This design was run with a modified .lib file in place of the original IHP SG13G2 PDK's. Gate delays, capacitances and power were changed (see the excerpt below), so these are not the results of the original IHP SG13G2. The PDK's .lef, .gds and wire RC files are unchanged.

==> src/rtl/bcd_subtractor_2_digits_seq.sv <==
// Sequential two-digit BCD subtractor.
// Computes a_bcd - b_bcd - borrow_in one digit per clock through a single
// shared digit subtract unit and reports a sign-magnitude BCD result.
// Negative raw results are turned into a magnitude by a ten's complement
// (0 - raw) that reuses the same digit unit for two more cycles.
// The encoding diff_bcd=8'h00 with negative=1 stands for -100.
module bcd_subtractor_2_digits_seq (
    input  logic       clk,
    input  logic       rst_n,
    input  logic       start,
    input  logic [7:0] a_bcd,
    input  logic [7:0] b_bcd,
    input  logic       borrow_in,
    output logic       busy,
    output logic       done,
    output logic [7:0] diff_bcd,
    output logic       negative,
    output logic       error
);

    typedef enum logic [2:0] {
        ST_IDLE,
        ST_CHECK,
        ST_SUB0,
        ST_SUB1,
        ST_COMP0,
        ST_COMP1,
        ST_DONE
    } state_t;

    state_t state;
    state_t state_next;

    // Operands captured on the accepted start edge
    logic [7:0] a_r;
    logic [7:0] b_r;
    logic       bin_r;

    // Intermediate digits and the borrow chained between digit steps
    logic [3:0] raw0;
    logic [3:0] raw1;
    logic       borrow_r;

    // Shared digit subtract unit ports
    logic [3:0] du_x;
    logic [3:0] du_y;
    logic       du_bin;
    logic [4:0] du_diff;
    logic [3:0] du_digit;
    logic       du_bout;

    // Operand validity
    logic       operand_bad;

    // ------------------------------------------------------------------
    // Operand check: any latched digit above 9 makes the request invalid
    // ------------------------------------------------------------------
    always_comb begin
        operand_bad = (a_r[3:0] > 4'd9) || (a_r[7:4] > 4'd9) ||
                      (b_r[3:0] > 4'd9) || (b_r[7:4] > 4'd9);
    end

    // ------------------------------------------------------------------
    // Digit unit input selection, driven by the current step
    // ------------------------------------------------------------------
    always_comb begin
        du_x   = '0;
        du_y   = '0;
        du_bin = 1'b0;
        case (state)
            ST_SUB0: begin
                du_x   = a_r[3:0];
                du_y   = b_r[3:0];
                du_bin = bin_r;
            end
            ST_SUB1: begin
                du_x   = a_r[7:4];
                du_y   = b_r[7:4];
                du_bin = borrow_r;
            end
            ST_COMP0: begin
                du_x   = 4'd0;
                du_y   = raw0;
                du_bin = 1'b0;
            end
            ST_COMP1: begin
                du_x   = 4'd0;
                du_y   = raw1;
                du_bin = borrow_r;
            end
            default: begin
                du_x   = '0;
                du_y   = '0;
                du_bin = 1'b0;
            end
        endcase
    end

    // ------------------------------------------------------------------
    // Digit unit: x - y - bin in 5-bit two's complement; the range
    // -16..15 always fits, so bit 4 is the sign and hence the borrow out
    // ------------------------------------------------------------------
    always_comb begin
        du_diff  = {1'b0, du_x} - {1'b0, du_y} - {4'b0000, du_bin};
        du_bout  = du_diff[4];
        du_digit = du_bout ? (du_diff[3:0] + 4'd10) : du_diff[3:0];
    end

    // ------------------------------------------------------------------
    // State register
    // ------------------------------------------------------------------
    always_ff @(posedge clk or negedge rst_n) begin
        if (!rst_n) begin
            state <= ST_IDLE;
        end else begin
            state <= state_next;
        end
    end

    // ------------------------------------------------------------------
    // Next-state logic
    // ------------------------------------------------------------------
    always_comb begin
        state_next = state;
        case (state)
            ST_IDLE: begin
                if (start) begin
                    state_next = ST_CHECK;
                end
            end
            ST_CHECK: begin
                state_next = operand_bad ? ST_DONE : ST_SUB0;
            end
            ST_SUB0: begin
                state_next = ST_SUB1;
            end
            ST_SUB1: begin
                state_next = du_bout ? ST_COMP0 : ST_DONE;
            end
            ST_COMP0: begin
                state_next = ST_COMP1;
            end
            ST_COMP1: begin
                state_next = ST_DONE;
            end
            ST_DONE: begin
                state_next = ST_IDLE;
            end
            default: begin
                state_next = ST_IDLE;
            end
        endcase
    end

    // ------------------------------------------------------------------
    // Handshake outputs decoded from the state
    // ------------------------------------------------------------------
    always_comb begin
        busy = (state != ST_IDLE);
        done = (state == ST_DONE);
    end

    // ------------------------------------------------------------------
    // Operand capture: only on a start accepted in IDLE
    // ------------------------------------------------------------------
    always_ff @(posedge clk or negedge rst_n) begin
        if (!rst_n) begin
            a_r   <= '0;
            b_r   <= '0;
            bin_r <= 1'b0;
        end else if ((state == ST_IDLE) && start) begin
            a_r   <= a_bcd;
            b_r   <= b_bcd;
            bin_r <= borrow_in;
        end
    end

    // ------------------------------------------------------------------
    // Digit registers: COMP0/COMP1 overwrite raw0/raw1 in place with the
    // complemented digits, since each raw digit is read exactly once
    // ------------------------------------------------------------------
    always_ff @(posedge clk or negedge rst_n) begin
        if (!rst_n) begin
            raw0     <= '0;
            raw1     <= '0;
            borrow_r <= 1'b0;
        end else begin
            case (state)
                ST_SUB0: begin
                    raw0     <= du_digit;
                    borrow_r <= du_bout;
                end
                ST_SUB1: begin
                    raw1     <= du_digit;
                    borrow_r <= du_bout;
                end
                ST_COMP0: begin
                    raw0     <= du_digit;
                    borrow_r <= du_bout;
                end
                ST_COMP1: begin
                    // borrow out of the top complement digit is discarded
                    raw1 <= du_digit;
                end
                default: begin
                    raw0     <= raw0;
                    raw1     <= raw1;
                    borrow_r <= borrow_r;
                end
            endcase
        end
    end

    // ------------------------------------------------------------------
    // Result registers: written only on the edge that enters DONE
    // ------------------------------------------------------------------
    always_ff @(posedge clk or negedge rst_n) begin
        if (!rst_n) begin
            diff_bcd <= '0;
            negative <= 1'b0;
            error    <= 1'b0;
        end else begin
            case (state)
                ST_CHECK: begin
                    if (operand_bad) begin
                        diff_bcd <= '0;
                        negative <= 1'b0;
                        error    <= 1'b1;
                    end
                end
                ST_SUB1: begin
                    if (!du_bout) begin
                        diff_bcd <= {du_digit, raw0};
                        negative <= 1'b0;
                        error    <= 1'b0;
                    end
                end
                ST_COMP1: begin
                    diff_bcd <= {du_digit, raw0};
                    negative <= 1'b1;
                    error    <= 1'b0;
                end
                default: begin
                    diff_bcd <= diff_bcd;
                    negative <= negative;
                    error    <= error;
                end
            endcase
        end
    end

endmodule

==> config.mk <==
export PLATFORM = ihp-sg13g2
export DESIGN_NAME = bcd_subtractor_2_digits_seq
export DESIGN_NICKNAME = d
export VERILOG_FILES = /design/src/rtl/bcd_subtractor_2_digits_seq.sv
export SDC_FILE = /design/constraint.sdc
export NUM_CORES = 1
export LEC_CHECK = 0
export ABC_CLOCK_PERIOD_IN_PS = 4100
export BUFFER_PORTS_ARGS = -buffer_cell sg13g2_buf_4
export CAP_MARGIN = 30
export CORE_MARGIN = 30
export CORE_UTILIZATION = 40
export DETAILED_ROUTE_END_ITERATION = 12
export LIB_FILES = /design/modified/sg13g2_stdcell_typ_1p20V_25C.lib
export PLACE_DENSITY_LB_ADDON = 0.2
export SLEW_MARGIN = 0
export SYNTH_ARGS = -nofsm -noshare
export SYNTH_HDL_FRONTEND = slang
export SYNTH_SLANG_ARGS = --single-unit
==> constraint.sdc <==
create_clock -name clk -period 4.1 [get_ports clk]
set_clock_uncertainty 0.15 [all_clocks]
set_input_delay 0.615 -clock clk [delete_from_list [all_inputs] [get_ports clk]]
set_output_delay 0.615 -clock clk [all_outputs]
set_load 0.02 [all_outputs]
==> ihp-sg13g2_excerpts/config.mk <==
# Excerpt of ihp-sg13g2/config.mk
# The design's config.mk overrides what is set with ?=.
export DONT_USE_CELLS += \
sg13g2_lgcp_1 \
sg13g2_sighold \
sg13g2_slgcp_1 \
sg13g2_dfrbp_2
export IO_PLACER_V ?= Metal2
export IO_PLACER_H ?= Metal3
export CORE_MARGIN ?= 17.5
export PLACE_DENSITY ?= 0.65
export MIN_ROUTING_LAYER    ?= Metal2
export MAX_ROUTING_LAYER    ?= Metal5
==> ihp-sg13g2_excerpts/tech.lef <==
# Excerpt of ihp-sg13g2/lef/sg13g2_tech.lef
LAYER Metal1
  TYPE ROUTING ;
  DIRECTION HORIZONTAL ;
  PITCH 0.42 ;
  WIDTH 0.16 ;
END Metal1
LAYER Metal2
  TYPE ROUTING ;
  DIRECTION VERTICAL ;
  PITCH 0.48 ;
  WIDTH 0.20 ;
END Metal2
LAYER Metal3
  TYPE ROUTING ;
  DIRECTION HORIZONTAL ;
  PITCH 0.42 ;
  WIDTH 0.20 ;
END Metal3
LAYER Metal4
  TYPE ROUTING ;
  DIRECTION VERTICAL ;
  PITCH 0.48 ;
  WIDTH 0.20 ;
END Metal4
LAYER Metal5
  TYPE ROUTING ;
  DIRECTION HORIZONTAL ;
  PITCH 0.42 ;
  WIDTH 0.20 ;
END Metal5
# Excerpt of ihp-sg13g2/lef/sg13g2_stdcell.lef
SITE CoreSite
  CLASS CORE ;
  SIZE 0.48 BY 3.78 ;
END CoreSite
==> ihp-sg13g2_excerpts/setRC.tcl <==
# Excerpt of ihp-sg13g2/setRC.tcl
# kohm/um and pF/um, for estimates until the routed wires are extracted.
set_layer_rc -layer Metal2 -resistance 2.53519E-03 -capacitance 1.69121E-04
set_layer_rc -layer Metal3 -resistance 1.54329E-03 -capacitance 1.82832E-04
set_layer_rc -layer Metal4 -resistance 6.31424E-04 -capacitance 1.66454E-04
set_layer_rc -layer Metal5 -resistance 6.84051E-04 -capacitance 8.57431E-05
set_wire_rc -signal -resistance 2.07259E-03 -capacitance 1.73072E-04
set_wire_rc -clock -resistance 2.48603E-03 -capacitance 1.44812E-04
==> ihp-sg13g2_excerpts/modified/cells.lib <==
/* Modified .lib (not the original IHP SG13G2 values) */
/* An excerpt, not the whole library; the values are the modified ones that the flow read. Cells:
   for some kinds of gate, the type with the most instances after synthesis (run 1). It also covers
   part of the worst setup path after synthesis (run 1). Some of that path's arcs have their delay
   table, with only the index points near the path's slews and loads. Of an arc's conditions, only
   those that set its delay on the path are kept. Further tables are examples, with their first few
   index points only. Everything else is left out. */
/* /design/modified/sg13g2_stdcell_typ_1p20V_25C.lib (modified) */
library (sg13g2_stdcell_typ_1p20V_25C) {
  delay_model : table_lookup;
  capacitive_load_unit (1,pf);
  leakage_power_unit : "1pW";
  time_unit : "1ns";
  voltage_unit : "1V";
  input_threshold_pct_fall : 50;
  input_threshold_pct_rise : 50;
  nom_voltage : 1.2;
  output_threshold_pct_fall : 50;
  output_threshold_pct_rise : 50;
  slew_lower_threshold_pct_fall : 20;
  slew_lower_threshold_pct_rise : 20;
  slew_upper_threshold_pct_fall : 80;
  slew_upper_threshold_pct_rise : 80;
  power_lut_template (POWER_7x7ds1) {
    variable_1 : input_transition_time;
    variable_2 : total_output_net_capacitance;
  }
  lu_table_template (TIMING_DELAY_7x7ds1) {
    variable_1 : input_net_transition;
    variable_2 : total_output_net_capacitance;
  }
  power_lut_template (passive_POWER_7x1ds1) {
    variable_1 : input_transition_time;
  }
  cell (sg13g2_a21oi_1) {
    area : 9.072;
    cell_leakage_power : 129.359;
    pin (Y) {
      direction : "output";
      function : "!((A1*A2)+B1)";
      max_capacitance : 0.3;
    }
    pin (A1) {
      direction : "input";
      capacitance : 0.00286322;
    }
    pin (A2) {
      direction : "input";
      capacitance : 0.00289702;
    }
    pin (B1) {
      direction : "input";
      capacitance : 0.00273438;
    }
  }
  cell (sg13g2_a21oi_2) {
    area : 14.5152;
    pin (Y) {
      direction : "output";
      function : "!((A1*A2)+B1)";
      max_capacitance : 0.6;
      timing () {
        related_pin : "B1";
        timing_sense : negative_unate;
        timing_type : combinational;
        when : "(A1 * !A2)";
        cell_fall (TIMING_DELAY_7x7ds1) {
          index_1 ("0.0966, 0.174, 0.3294");
          index_2 ("0.001, 0.0468");
          values ( \
            "0.0367, 0.111589", \
            "0.0463083, 0.143575", \
            "0.0579222, 0.191415" \
          );
        }
      }
    }
    pin (A1) {
      direction : "input";
      capacitance : 0.00552239;
    }
    pin (A2) {
      direction : "input";
      capacitance : 0.00577627;
    }
    pin (B1) {
      direction : "input";
      capacitance : 0.0053581;
    }
  }
  cell (sg13g2_and2_1) {
    area : 9.072;
    cell_leakage_power : 125.225;
    pin (X) {
      direction : "output";
      function : "(A*B)";
      max_capacitance : 0.3;
    }
    pin (A) {
      direction : "input";
      capacitance : 0.00277139;
    }
    pin (B) {
      direction : "input";
      capacitance : 0.00276437;
    }
  }
  cell (sg13g2_and3_1) {
    area : 12.7008;
    pin (X) {
      direction : "output";
      function : "(A*B*C)";
      max_capacitance : 0.3;
      timing () {
        related_pin : "C";
        timing_sense : positive_unate;
        timing_type : combinational;
        cell_fall (TIMING_DELAY_7x7ds1) {
          index_1 ("0.0186, 0.0966");
          index_2 ("0.001, 0.0234");
          values ( \
            "0.0912447, 0.168707", \
            "0.142029, 0.22044" \
          );
        }
      }
    }
    pin (A) {
      direction : "input";
      capacitance : 0.00276393;
    }
    pin (B) {
      direction : "input";
      capacitance : 0.00274071;
    }
    pin (C) {
      direction : "input";
      capacitance : 0.0027495;
    }
  }
  cell (sg13g2_buf_4) {
    area : 14.5152;
    cell_leakage_power : 647.72;
    pin (X) {
      direction : "output";
      function : "A";
      max_capacitance : 1.2;
      timing () {
        related_pin : "A";
        timing_sense : positive_unate;
        timing_type : combinational;
        cell_rise (TIMING_DELAY_7x7ds1) {
          index_1 ("0.0186, 0.0966, 0.174");
          index_2 ("0.001, 0.0936");
          values ( \
            "0.104877, 0.216779", \
            "0.166592, 0.280244", \
            "0.210262, 0.327574" \
          );
        }
      }
    }
    pin (A) {
      direction : "input";
      capacitance : 0.00388726;
    }
  }
  cell (sg13g2_dfrbpq_1) {
    area : 48.9888;
    cell_leakage_power : 571.778;
    pin (Q) {
      direction : "output";
      function : "IQ";
      max_capacitance : 0.3;
      timing () {
        related_pin : "CLK";
        timing_sense : non_unate;
        timing_type : rising_edge;
        cell_rise (TIMING_DELAY_7x7ds1) {
          index_1 ("0.0186, 0.0966, 0.174");
          index_2 ("0.001, 0.0234");
          values ( \
            "0.196953, 0.279161", \
            "0.244293, 0.327225", \
            "0.276636, 0.359415" \
          );
        }
      }
    }
    pin (CLK) {
      direction : "input";
      capacitance : 0.00238192;
      internal_power () {
        rise_power (passive_POWER_7x1ds1) {
          index_1 ("0.0186, 0.0966");
          values ( \
            "0.0133666, 0.0128992" \
          );
        }
      }
    }
    pin (D) {
      direction : "input";
      capacitance : 0.00122087;
    }
    pin (RESET_B) {
      direction : "input";
      capacitance : 0.00437453;
    }
    ff (IQ,IQN) {
      clear : "RESET_B'";
      clocked_on : "CLK";
      next_state : "D";
    }
  }
  cell (sg13g2_inv_1) {
    area : 5.4432;
    cell_leakage_power : 68.6735;
    pin (Y) {
      direction : "output";
      function : "!(A)";
      max_capacitance : 0.3;
      timing () {
        related_pin : "A";
        timing_sense : negative_unate;
        timing_type : combinational;
        cell_rise (TIMING_DELAY_7x7ds1) {
          index_1 ("0.0186, 0.0966");
          index_2 ("0.001, 0.0234");
          values ( \
            "0.0310527, 0.128194", \
            "0.0601484, 0.192342" \
          );
        }
      }
    }
    pin (A) {
      direction : "input";
      capacitance : 0.00220794;
    }
  }
  cell (sg13g2_mux2_1) {
    area : 18.144;
    cell_leakage_power : 305.46;
    pin (X) {
      direction : "output";
      function : "(!S*A0)+(S*A1)";
      max_capacitance : 0.3;
      timing () {
        related_pin : "A0";
        timing_sense : positive_unate;
        timing_type : combinational;
        cell_rise (TIMING_DELAY_7x7ds1) {
          index_1 ("0.0186, 0.0966");
          index_2 ("0.001, 0.0234");
          values ( \
            "0.114311, 0.216491", \
            "0.165695, 0.268357" \
          );
        }
      }
      internal_power () {
        related_pin : "S";
        rise_power (POWER_7x7ds1) {
          index_1 ("0.0186, 0.0966, 0.174");
          index_2 ("0.001, 0.0234");
          values ( \
            "0.011709, 0.0122", \
            "0.0115912, 0.0120573", \
            "0.011551, 0.0119257" \
          );
        }
      }
    }
    pin (A0) {
      direction : "input";
      capacitance : 0.00280836;
    }
    pin (A1) {
      direction : "input";
      capacitance : 0.00291346;
    }
    pin (S) {
      direction : "input";
      capacitance : 0.00510081;
    }
  }
  cell (sg13g2_nand2_1) {
    area : 7.2576;
    cell_leakage_power : 108.869;
    pin (Y) {
      direction : "output";
      function : "!(A*B)";
      max_capacitance : 0.3;
    }
    pin (A) {
      direction : "input";
      capacitance : 0.00265506;
    }
    pin (B) {
      direction : "input";
      capacitance : 0.00273987;
    }
  }
  cell (sg13g2_nand3b_1) {
    area : 12.7008;
    pin (Y) {
      direction : "output";
      function : "!(!A_N*B*C)";
      max_capacitance : 0.3;
      timing () {
        related_pin : "C";
        timing_sense : negative_unate;
        timing_type : combinational;
        cell_fall (TIMING_DELAY_7x7ds1) {
          index_1 ("0.0186, 0.0966, 0.174");
          index_2 ("0.001, 0.0234, 0.039");
          values ( \
            "0.0704746, 0.229684, 0.338745", \
            "0.0997094, 0.265533, 0.375179", \
            "0.119258, 0.296043, 0.407117" \
          );
        }
      }
    }
    pin (A_N) {
      direction : "input";
      capacitance : 0.00204476;
    }
    pin (B) {
      direction : "input";
      capacitance : 0.00273524;
    }
    pin (C) {
      direction : "input";
      capacitance : 0.00275065;
    }
  }
  cell (sg13g2_nor2_1) {
    area : 7.2576;
    cell_leakage_power : 94.5328;
    pin (Y) {
      direction : "output";
      function : "!(A+B)";
      max_capacitance : 0.3;
    }
    pin (A) {
      direction : "input";
      capacitance : 0.00325353;
    }
    pin (B) {
      direction : "input";
      capacitance : 0.00312339;
    }
  }
  cell (sg13g2_nor3_2) {
    area : 16.3296;
    pin (Y) {
      direction : "output";
      function : "!(A+B+C)";
      max_capacitance : 0.6;
      timing () {
        related_pin : "C";
        timing_sense : negative_unate;
        timing_type : combinational;
        cell_rise (TIMING_DELAY_7x7ds1) {
          index_1 ("0.0186, 0.0966, 0.174");
          index_2 ("0.001, 0.0468");
          values ( \
            "0.044446, 0.243385", \
            "0.0667463, 0.271525", \
            "0.0804395, 0.30091" \
          );
        }
      }
    }
    pin (A) {
      direction : "input";
      capacitance : 0.00616287;
    }
    pin (B) {
      direction : "input";
      capacitance : 0.00615443;
    }
    pin (C) {
      direction : "input";
      capacitance : 0.00596188;
    }
  }
  cell (sg13g2_o21ai_1) {
    area : 9.072;
    cell_leakage_power : 212.755;
    pin (Y) {
      direction : "output";
      function : "!((A1+A2)*B1)";
      max_capacitance : 0.3;
      timing () {
        related_pin : "B1";
        timing_sense : negative_unate;
        timing_type : combinational;
        when : "(!A1 * A2)";
        cell_rise (TIMING_DELAY_7x7ds1) {
          index_1 ("0.0186, 0.0966");
          index_2 ("0.001, 0.0234");
          values ( \
            "0.0283082, 0.112172", \
            "0.0539914, 0.159036" \
          );
        }
      }
      internal_power () {
        related_pin : "B1";
        rise_power (POWER_7x7ds1) {
          index_1 ("0.0186, 0.0966");
          index_2 ("0.001, 0.0234");
          values ( \
            "0.00160531, 0.00209212", \
            "0.00145993, 0.00186839" \
          );
        }
      }
    }
    pin (A1) {
      direction : "input";
      capacitance : 0.00333783;
    }
    pin (A2) {
      direction : "input";
      capacitance : 0.00330719;
    }
    pin (B1) {
      direction : "input";
      capacitance : 0.00317753;
    }
  }
  cell (sg13g2_or3_1) {
    area : 12.7008;
    cell_leakage_power : 201.173;
    pin (X) {
      direction : "output";
      function : "(A+B+C)";
      max_capacitance : 0.3;
      timing () {
        related_pin : "A";
        timing_sense : positive_unate;
        timing_type : combinational;
        cell_rise (TIMING_DELAY_7x7ds1) {
          index_1 ("0.0186, 0.0966, 0.174");
          index_2 ("0.001, 0.0234, 0.039");
          values ( \
            "0.0865056, 0.177144, 0.235715", \
            "0.141292, 0.232459, 0.290977", \
            "0.17854, 0.27117, 0.329637" \
          );
        }
      }
    }
    pin (A) {
      direction : "input";
      capacitance : 0.00259423;
    }
    pin (B) {
      direction : "input";
      capacitance : 0.00252763;
    }
    pin (C) {
      direction : "input";
      capacitance : 0.00240308;
    }
  }
  cell (sg13g2_xor2_1) {
    area : 14.5152;
    cell_leakage_power : 312.341;
    pin (X) {
      direction : "output";
      function : "(A^B)";
      max_capacitance : 0.3;
      timing () {
        related_pin : "A";
        timing_sense : non_unate;
        timing_type : combinational;
        cell_rise (TIMING_DELAY_7x7ds1) {
          index_1 ("0.0186, 0.0966, 0.174");
          index_2 ("0.001, 0.0234");
          values ( \
            "0.0534408, 0.173507", \
            "0.079479, 0.203628", \
            "0.0954135, 0.228983" \
          );
        }
      }
    }
    pin (A) {
      direction : "input";
      capacitance : 0.00442386;
    }
    pin (B) {
      direction : "input";
      capacitance : 0.00395442;
    }
  }
}
The following results are with the modified .lib, not the original.
== Use of the excerpt's cells after synthesis (run 1) ==
{| class="wikitable"
|+ Instances and area
! library cell !! number !! area of all instances (µm²)
|-
| dfrbpq_1 || 39 || 1910.6
|-
| o21ai_1 || 28 || 254.0
|-
| mux2_1 || 27 || 489.9
|-
| a21oi_1 || 14 || 127.0
|-
| nand2_1 || 14 || 101.6
|-
| inv_1 || 11 || 59.9
|-
| and2_1 || 6 || 54.4
|-
| nor2_1 || 6 || 43.5
|-
| nand3b_1 || 5 || 63.5
|-
| buf_4 || 4 || 58.1
|-
| and3_1 || 4 || 50.8
|-
| xor2_1 || 3 || 43.5
|-
| or3_1 || 3 || 38.1
|-
| nor3_2 || 1 || 16.3
|-
| a21oi_2 || 1 || 14.5
|-
| types not in the excerpt (18) || 59 || 683.8
|-
| all cells || 225 || 4009.6
|}

== Worst setup path after synthesis (run 1), arc by arc ==
Ideal clock, no wire load.

* Path type: reg-to-reg
* Launch clock arrival: 0.0000 ns

{| class="wikitable"
|+ Arc by arc
! library cell !! timing arc !! edges !! input slew (ns) !! load (pF) !! arc delay (ns) !! output arrival (ns)
|-
| dfrbpq_1 || CLK->Q || rise->rise || 0.0000 || 0.0217 || 0.2613 || 0.2613
|-
| buf_4 || A->X || rise->rise || 0.1215 || 0.0286 || 0.2149 || 0.4762
|-
| nand3b_1 || C->Y || rise->fall || 0.0727 || 0.0053 || 0.1225 || 0.5986
|-
| and3_1 || C->X || fall->fall || 0.0878 || 0.0081 || 0.1610 || 0.7597
|-
| nor3_2 || C->Y || fall->rise || 0.0514 || 0.0137 || 0.1096 || 0.8693
|-
| a21oi_2 || B1->Y || rise->fall || 0.1194 || 0.0126 || 0.0602 || 0.9295
|-
| o21ai_1 || A2->Y || fall->rise || 0.0768 || 0.0140 || 0.1890 || 1.1185
|-
| and4_1 || D->X || rise->rise || 0.1902 || 0.0040 || 0.2679 || 1.3864
|-
| buf_4 || A->X || rise->rise || 0.0586 || 0.0210 || 0.1608 || 1.5472
|-
| o21ai_1 || A2->Y || rise->fall || 0.0585 || 0.0031 || 0.0654 || 1.6127
|-
| o21ai_1 || B1->Y || fall->rise || 0.0542 || 0.0012 || 0.0409 || 1.6536
|}

* Arrival: 1.6536 ns
* Data required time: 3.7860 ns
* Slack: 2.1324 ns

The following results are with the modified .lib, not the original.
==> summary.txt, run 1 <==
Detailed routing
  • Per-cell routed wire length: 28.7 um
  • DRT iter0 DRCs: 69
  • Total Wirelength: 7.79 mm
  • Routed Antenna Nets: 0
  • TritonRoute pass-1 iters: 4
  • Drt drc: 0
  • Vias per cell: 6.55
  • Vias: 1,774

Clocking
  • CTS tree: done
  • Clock tree buffer depth: 2
  • Clock Latency Late Sink: 0.37 ns
  • Clock sinks: 39
  • Post-CTS resize count: 0
  • CTS Buf Count: 9
  • Root buffer cell: buf_4
  • Cts hold-fix bufs: 0
  • Clock-pin slew on the worst setup and hold paths: 0.06 ns
  • Post-CTS Setup Repair Bufs: 0
  • H-tree levels: 3

Timing
  • Pins over their fanout limit: 0
  • Slew margin rel.: 86.6%
  • RSZ-0062 raised after global routing: false
  • # setup viols final: 0
  • Slew @ Worst Pin: 0.336 ns
  • Post-route minimum period: 2.60 ns
  • Final setup TNS: 0 ns
  • Top achievable clock speed: 0.384 GHz
  • Final Hold Viols: 0
  • Max-slew violation count: 0
  • Fin crit share: 63.5%

Logic synthesis
  • Yosys warning count: 1
  • Syn Inst Count: 225
  • Yosys top cell area share: 47.6%
  • Post-synth net total: 245
  • Synth top area cells: dfrbpq_1 48%, mux2_1 12%, o21ai_1 6.3%
  • #FFs+latches synth: 39
  • Sequential-to-total area share from yosys stat: 47.6%
  • Synthesized area per cell: 17.8 sq um
  • Top_reg_cell synth: dfrbpq_1
  • Leading area contributor after synthesis: dfrbpq_1
  • Yosys cell types: 33
  • Mapped cell area: 4010 sq um

Layout
  • Commonest non-fill, non-tap cell in the layout: buf_4
  • N_diodes: 0
  • Final Util: 46.5%
  • Storage element area: 1910 sq um
  • Number of fill cells: 610
  • Multi-input logic area: 1880 sq um
  • Synth-to-layout area growth: 13.8%
  • Share of layout cells above drive strength 1: 16.6%
  • Nets: 292
  • Commonest cells after routing, fill and taps aside: 40 x buf_4, 39 x dfrbpq_1, 28 x o21ai_1, 27 x mux2_1, 17 x buf_1

Die
  • Die width: 160 um
  • Die area: 25,600 sq um
  • TAP cells: 0
  • Row cnt: 26
  • Die H: 160 um
  • Starting density of the core: 40.9%
  • I/O pin count: 32
  • Core box area: 9810 sq um

Global route
  • Antenna violations before repair: 0
  • Vias in the first global route: 1,905
  • Largest net degree at the start of global routing: 9
  • GRT Resource Usage Total: 4.28%
  • Total grt overflow: 0
  • First-pass GRT wire length: 12.2 mm

Placed design
  • Input/output buffers: 31
  • Hpwl dp: 6.14 mm
  • Gpl congestion: 0.484

Setup path
  • CP endpoint kind: flop
  • Crit path DAT: 2.66 ns
  • CP Launch Type: flop
  • Critical path type: reg2reg
  • Crit Path Max Fanout: 8
  • Worst EP required: 4.16 ns

Run
  • Max-cap violations: 0

Hold path
  • Hold Crit Class: reg2reg

Run status
  • Status: finished clean
==> metrics by stage <==
stage / hold slack [ns] / instance area, sq um / setup slack (ns) / cells
6_report: 0.201 / 4570 / 1.50 / 271
5_1_grt: 0.215 / 4570 / 1.27 / 271
4_1_cts: 0.203 / 4570 / 1.51 / 271
3_5_place_dp: 0.180 / 4430 / 1.52 / 261
3_3_place_gp: 0.179 / 4430 / 1.60 / 261
2_1_floorplan: 0.175 / 4010 / 2.13 / 225
==> worst paths after layout <==
kind                          start           to  slack, ns  depth (start not counted)
max in group asynchronous     rst_n       a_r[0]       2.61                          3
hold / removal                error        error       0.20                          2
min in group asynchronous     rst_n        error       0.38                          1
setup / recovery           state[1]  diff_bcd[2]       1.50                         10
setup reg to reg           state[1]  diff_bcd[2]       1.50                         10
hold reg to reg               error        error       0.20                          2
==> cells by family (layout without fill, tap and decap cells) <==
group	after synthesis	count (layout)	synth area share, %
xor+xnor	5	5	1.81
buf+inv	23	69	5.38
mux	28	28	12.7
simple gates	64	64	15.3
compound gates	66	66	17.1
flops	39	39	47.6
==> registers in the layout, summed over array words and instances (netlist names) <==
register / count
a_r: 8
b_r: 8
bin_r: 1
borrow_r: 1
diff_bcd: 8
error: 1
negative: 1
raw0: 4
raw1: 4
state: 3
==> final cells by class <==
class	count	share of cell area, %
clock buffer	10	3.02
inverter	12	1.47
multi-input combinational	163	41.3
sequential	39	41.9
timing repair buffer	47	12.4
==> layer usage <==
metal	share of wire (%)	GRT usage [%]	up-vias	wire (um)
Metal3	44	6.68	26	3410
Metal4	3.2	0	2	246
Metal5	0.051	0	-	4
Metal1	-	-	931	-
Metal2	53	10.9	815	4120
==> cells in the mapped netlist (4+ instances only) <==
master / number
a21o_1: 11
a21oi_1: 14
a221oi_1: 6
a22oi_1: 6
and2_1: 6
and3_1: 4
buf_2: 4
buf_4: 4
dfrbpq_1: 39
inv_1: 11
mux2_1: 27
nand2_1: 14
nand2b_1: 8
nand3b_1: 5
nand4_1: 4
nor2_1: 6
o21ai_1: 28
==> worst max-delay path, stage by stage (launching register included) <==
cell and delay [ns]:
dfrbpq_1 0.25, buf_1 0.21, buf_1 0.27, nor2b_2 0.22, a22oi_1 0.17, o21ai_1 0.25, a21oi_2 0.12, o21ai_1 0.23
and4_1 0.41, o21ai_1 0.10, o21ai_1 0.06
Power of run 1 is not shown: default switching activity piles up to over one toggle a cycle in this logic, so the estimate is an artifact.
==> inputs of run 2 (changes only) <==
--- a/config.mk
+++ b/config.mk
@@ -5,7 +5,7 @@
 export SDC_FILE = /design/constraint.sdc
 export NUM_CORES = 1
 export LEC_CHECK = 0
-export ABC_CLOCK_PERIOD_IN_PS = 4100
+export ABC_CLOCK_PERIOD_IN_PS = 2130
 export BUFFER_PORTS_ARGS = -buffer_cell sg13g2_buf_4
 export CAP_MARGIN = 30
 export CORE_MARGIN = 30
==> constraint.sdc (replaced) <==
create_clock -name clk -period 2.13 [get_ports clk]
set_clock_uncertainty 0.15 [all_clocks]
set_input_delay 0.3195 -clock clk [delete_from_list [all_inputs] [get_ports clk]]
set_output_delay 0.3195 -clock clk [all_outputs]
set_load 0.02 [all_outputs]
The following results are with the modified .lib, not the original.
==> run 2 against run 1 <==
Effect of this change: first-iteration DRC count down 33%; largest cell class is now multi-input combinational cells; final cell count grew 14%; core utilization rose by 3.7 points; critical path type unchanged; setup slack got worse by 1.4 ns; global-route usage is 0.099 points higher; via count increased by 5.0%; wire length up 4.4%; maximum frequency increased by 25%; critical path depth down 1; count of clock-buffer cells in the layout stayed put.
==> summary.txt, run 2 (synthesized netlist as in run 1, its figures left out) <==
Run status
  • Status: finished clean

Timing
  • Top achievable clock speed: 0.480 GHz (+25%)
  • Max-slew violation count: 0 (unchanged)
  • Hold slack final: 0.0784 ns (-0.122 ns)
  • Fin crit share: 97.8% (+34 points)
  • Final setup TNS: 0 ns (unchanged)
  • RSZ-0062 raised after global routing: true
  • Slew margin rel.: 86.5% (about the same)
  • Post-route minimum period: 2.08 ns (-0.522 ns)
  • Slew @ Worst Pin: 0.338 ns (+0.00156 ns)
  • Pins over their fanout limit: 0 (unchanged)
  • Final Hold Viols: 0 (unchanged)
  • # setup viols final: 0 (unchanged)

Clocking
  • Clock-pin slew on the worst setup and hold paths: 0.06 ns (about the same)
  • CTS Buf Count: 9 (unchanged)
  • Clock sinks: 39 (unchanged)
  • H-tree levels: 3 (unchanged)
  • Clock Latency Late Sink: 0.37 ns (about the same)
  • Root buffer cell: buf_4
  • CTS tree: done
  • Clock tree buffer depth: 2 (unchanged)

Layout
  • Share of layout cells above drive strength 1: 21.0% (+4.4 points)
  • Nets: 331 (+13%)
  • Commonest cells after routing, fill and taps aside: 47 x buf_1, 41 x buf_4, 36 x dfrbpq_1, 28 x o21ai_1, 27 x mux2_1
  • Commonest non-fill, non-tap cell in the layout: buf_1
  • N_diodes: 0 (unchanged)
  • Non-filler cells, final: 310 (+14%)
  • Number of fill cells: 584 (-4.3%)
  • Post-Layout Inst Area: 4920 sq um (+7.9%)
  • Biggest regs: a_r (8), b_r (8), diff_bcd (8)
  • Synth-to-layout area growth: 22.8%

Detailed routing
  • Metal2 Routed Length: 4.39 mm (+6.6%)
  • Per-cell routed wire length: 26.2 um (-8.7%)
  • Metal4 WL: 155 um (-37%)
  • TritonRoute pass-1 iters: 5 (+1)
  • Vias: 1,863 (+5.0%)
  • Total Wirelength: 8.13 mm (+4.4%)
  • Drt drc: 0 (unchanged)
  • Vias per cell: 6.01 (-8.2%)
  • DR WL Metal3: 3.54 mm (+3.8%)
  • Routed Antenna Nets: 0 (unchanged)
  • DRT iter0 DRCs: 46 (-33%)

Setup path
  • CP endpoint kind: flop
  • Worst flop-to-flop path endpoint: raw0[3]
  • Crit path DAT: 2.14 ns (-0.52 ns)
  • CP Launch Type: flop
  • Crit Path Max Fanout: 8 (unchanged)
  • R2r worst-path depth: 9 (-1)
  • Critical path type: reg2reg
  • Crit Reg-Reg Startpoint: state[0]
  • Worst Setup SP: state[0]
  • R2R Setup Slk: 0.05 ns (-1.45 ns)
  • Worst EP required: 2.19 ns (-1.97 ns)

Placed design
  • Input/output buffers: 31 (unchanged)
  • DP Area: 4620 sq um (+4.4%)
  • Cell count after placement: 287 (+10%)
  • Hpwl dp: 6.56 mm (+6.9%)
  • Gpl congestion: 0.486 (+0.48%)

Die
  • Row cnt: 26 (unchanged)
  • Starting density of the core: 40.9% (unchanged)
  • I/O pin count: 32 (unchanged)
  • Die area: 25,600 sq um (unchanged)
  • Die H: 160 um (unchanged)
  • Die width: 160 um (unchanged)
  • Core box area: 9810 sq um (unchanged)
  • TAP cells: 0 (unchanged)

Hold path
  • Critical hold path startpoint: b_bcd[0]
  • Hold Crit Class: in2reg
  • Hold endpoint: b_r[0]
  • Worst hold stages: 2 (unchanged)

Global route
  • Largest net degree at the start of global routing: 9 (unchanged)
  • First-pass GRT wire length: 12.5 mm (+2.4%)
  • Total grt overflow: 0 (unchanged)
  • Antenna violations before repair: 0 (unchanged)
  • GRT Resource Usage Total: 4.38% (+0.099 points)
  • Vias in the first global route: 1,911 (+0.31%)

Run
  • Max-cap violations: 0 (unchanged)
## run 2: cell count changes in the layout (fill, tap and decap cells not counted), sizes merged
cell / change
buf: +39
## run 2: cell type report
class                      instances  area, sq um  area share, %
clock buffer                      10          138           2.80
inverter                          12         67.1           1.36
multi-input combinational        163         1920           38.9
sequential                        39         1920           38.9
timing repair buffer              86          885           18.0
## run 2: routing by layer
metal	track usage, %	vias to the layer above	part of all wire, %
Metal1	-	1010	-
Metal4	0	5	1.9
Metal3	6.91	26	44
Metal2	11.1	822	54
Metal5	0	-	0.48
## run 2: what timing repair did
| item | in CTS | in global routing |
|---|---|---|
| hold buffers | 0 | 0 |
| hold endpoints to repair | 0 | 0 |
| resized for setup | 5 | 12 |
| setup buffers | 1 | 12 |
| setup endpoints to repair | 18 | 18 |
| pin swaps | 5 | 15 |
## run 2: how the worst max path moves through the flow
stage / slack [ns] / endpoint / depth (start not counted)
2_1_floorplan: 0.16 / negative / 10
3_3_place_gp: -0.02 / raw1[3] / 9
3_5_place_dp: -0.06 / negative / 9
4_1_cts: 0.004 / diff_bcd[5] / 9
5_1_grt: -0.1 / raw1[1] / 9
6_report: 0.05 / raw0[3] / 9
## run 2: critical path, stage by stage (launching register included)
cell,delay [ns]
dfrbpq_2,0.32
buf_8,0.17
buf_1,0.15
a221oi_1,0.08
o21ai_1,0.22
nand2b_1,0.19
nor4_1,0.18
o21ai_1,0.09
a22oi_1,0.18
mux2_1,0.21
## run 2: stage by stage
stage / utilization [%] / setup WS (ns)
final: 50.2 / 0.0477
after floorplan: - / 0.162
after global placement: 47.1 / -0.0173
after CTS: 48.7 / 0.00441
after detailed placement: 47.1 / -0.0572
after global routing: 50.2 / -0.0990
Power of run 2 is left out for the same reason.
==> inputs of run 3 (changes only) <==
--- a/config.mk
+++ b/config.mk
@@ -10,6 +10,7 @@
 export CAP_MARGIN = 30
 export CORE_MARGIN = 30
 export CORE_UTILIZATION = 40
+export CTS_BUF_LIST = sg13g2_buf_4 sg13g2_buf_8 sg13g2_buf_16
 export DETAILED_ROUTE_END_ITERATION = 12
 export LIB_FILES = /design/modified/sg13g2_stdcell_typ_1p20V_25C.lib
 export PLACE_DENSITY_LB_ADDON = 0.2
==> constraint.sdc (replaced) <==
create_clock -name clk -period 2.13 [get_ports clk]
set_clock_uncertainty 0.15 [all_clocks]
set_input_delay 0.3195 -clock clk [delete_from_list [all_inputs] [get_ports clk]]
set_output_delay 0.3195 -clock clk [all_outputs]
set_load 0.005 [all_outputs]
The following results are with the modified .lib, not the original.
==> run 3 against run 2 <==
Effect of this change: final cell count unchanged; core utilization about the same; register-to-register slack about the same; critical endpoint unchanged; highest routed layer unchanged.
==> summary.txt, run 3 (synthesized netlist as in run 1, its figures left out) <==
Detailed routing
  • Routed Antenna Nets: 0 (unchanged)
  • DR WL Metal3: 3.54 mm (unchanged)
  • Metal2 Routed Length: 4.39 mm (about the same)
  • Drt drc: 0 (unchanged)
  • TritonRoute pass-1 iters: 5 (unchanged)
  • DRT iter0 DRCs: 46 (unchanged)
  • Total Wirelength: 8.13 mm (unchanged)
  • Vias per cell: 6.01 (unchanged)
  • Top Metal Used: Metal5
  • Metal4 WL: 155 um (unchanged)
  • Per-cell routed wire length: 26.2 um (unchanged)
  • Vias: 1,863 (unchanged)

Timing
  • Fin crit share: 97.8% (unchanged)
  • Post-route minimum period: 2.08 ns (unchanged)
  • Pins over their fanout limit: 0 (unchanged)
  • Slew @ Worst Pin: 0.338 ns (unchanged)
  • Max-slew violation count: 0 (unchanged)
  • Final Hold Viols: 0 (unchanged)
  • # setup viols final: 0 (unchanged)
  • Slew margin rel.: 86.5% (unchanged)
  • RSZ-0062 raised after global routing: true
  • Final setup TNS: 0 ns (unchanged)
  • Top achievable clock speed: 0.480 GHz (unchanged)

Clocking
  • Root buffer cell: buf_4
  • H-tree levels: 3 (unchanged)
  • Clock-pin slew on the worst setup and hold paths: 0.06 ns (about the same)
  • Cts hold-fix bufs: 0 (unchanged)
  • Clock tree buffer depth: 2 (unchanged)
  • CTS tree: done
  • Clock Latency Late Sink: 0.37 ns (about the same)
  • Clock sinks: 39 (unchanged)
  • CTS Buf Count: 9 (unchanged)

Global route
  • First-pass GRT wire length: 12.5 mm (unchanged)
  • Total grt overflow: 0 (unchanged)
  • Antenna violations before repair: 0 (unchanged)
  • Largest net degree at the start of global routing: 9 (unchanged)
  • Vias in the first global route: 1,911 (unchanged)
  • GRT Resource Usage Total: 4.38% (unchanged)

Run status
  • Status: finished clean

Setup path
  • Crit Reg-Reg Startpoint: state[0]
  • Most used cell, CP: o21ai_1
  • CP endpoint kind: flop
  • Worst Setup SP: state[0]
  • Worst-path cell with the longest stage delay: dfrbpq_2
  • Delay-heaviest family, CP: compound AO/OA/AOI/OAI gates
  • CP Launch Type: flop
  • CP cell instances: buf_8, buf_1, a221oi_1, o21ai_1, nand2b_1, nor4_1, o21ai_1, a22oi_1, mux2_1
  • Crit Path Max Fanout: 8 (unchanged)
  • Crit path DAT: 2.14 ns (about the same)
  • Critical path type: reg2reg
  • Worst path buffer plus inverter count: 2 (unchanged)
  • Worst EP required: 2.19 ns (about the same)
  • CP max stage delay: 0.32 ns (about the same)

Layout
  • Share of layout cells above drive strength 1: 21.0% (unchanged)
  • Nets: 331 (unchanged)
  • Biggest regs: a_r (8), b_r (8), diff_bcd (8)
  • Final Util: 50.2% (about the same)
  • Synth-to-layout area growth: 22.8% (about the same)
  • Commonest non-fill, non-tap cell in the layout: buf_1
  • N_diodes: 0 (unchanged)
  • Number of fill cells: 585 (+0.17%)
  • Commonest cells after routing, fill and taps aside: 46 x buf_1, 41 x buf_4, 36 x dfrbpq_1, 28 x o21ai_1, 27 x mux2_1

Die
  • TAP cells: 0 (unchanged)
  • Row cnt: 26 (unchanged)
  • Die area: 25,600 sq um (unchanged)
  • Die H: 160 um (unchanged)
  • I/O pin count: 32 (unchanged)
  • Die width: 160 um (unchanged)
  • Starting density of the core: 40.9% (unchanged)
  • Core box area: 9810 sq um (unchanged)

Run
  • Max-cap violations: 0 (unchanged)

Hold path
  • Hold Crit Class: in2reg
  • Critical hold path startpoint: b_bcd[0]

Placed design
  • Gpl congestion: 0.486 (unchanged)
  • Hpwl dp: 6.56 mm (unchanged)
  • Input/output buffers: 31 (unchanged)
-- run 3: cell count changes in the layout (fill, tap and decap cells not counted) --
cell   previous run  this run
buf_1            47        46
inv_1            11        12
-- run 3: routing by layer --
layer   vias to the layer above  GRT usage, %
Metal5                        -             0
Metal4                        5             0
Metal3                       26          6.91
Metal2                      822          11.1
Metal1                     1010             -
-- run 3: worst reg2reg max path, stage by stage (launching register included) --
cell      delay, ns
dfrbpq_2       0.32
buf_8          0.17
buf_1          0.16
a221oi_1       0.08
o21ai_1        0.22
nand2b_1       0.19
nor4_1         0.18
o21ai_1        0.09
a22oi_1        0.18
mux2_1         0.21
-- run 3: path summary, 6_finish.rpt --
path / cells after the start / to / slack, ns
min in group asynchronous: 1 / error / 0.09
worst max-delay path: 9 / raw0[3] / 0.05
worst min register to register: 2 / error / 0.21
max in group asynchronous: 3 / diff_bcd[2] / 1.12
worst max register to register: 9 / raw0[3] / 0.05
worst min-delay path: 2 / b_r[0] / 0.08
-- run 3: final cells by class --
| cell class | instances | area, sq um | area share (%) |
|---|---|---|---|
| inverters | 12 | 67.1 | 1.36 |
| multi-input cells | 163 | 1920 | 39.0 |
| clock inverters | 1 | 5.44 | 0.111 |
| clock buffers | 9 | 131 | 2.65 |
| repair buffers | 86 | 885 | 18.0 |
| flip-flops and latches | 39 | 1920 | 38.9 |
-- run 3: what timing repair did --
item                       in CTS  in global routing
setup endpoints to repair      18                 18
pin swaps                       5                 15
setup buffers                   1                 12
gates resized for setup         5                 12
-- run 3: metrics by stage --
step | instance area, sq um | worst slack [ns] | hold WS (ns) | std cells
2_1_floorplan | 4010 | 0.165 | 0.169 | 225
3_3_place_gp | 4620 | -0.0173 | 0.186 | 287
3_5_place_dp | 4620 | -0.0572 | 0.182 | 287
4_1_cts | 4780 | 0.00441 | 0.0537 | 298
5_1_grt | 4920 | -0.0990 | 0.0356 | 310
6_report | 4920 | 0.0477 | 0.0784 | 310
Power of run 3 is left out for the same reason.
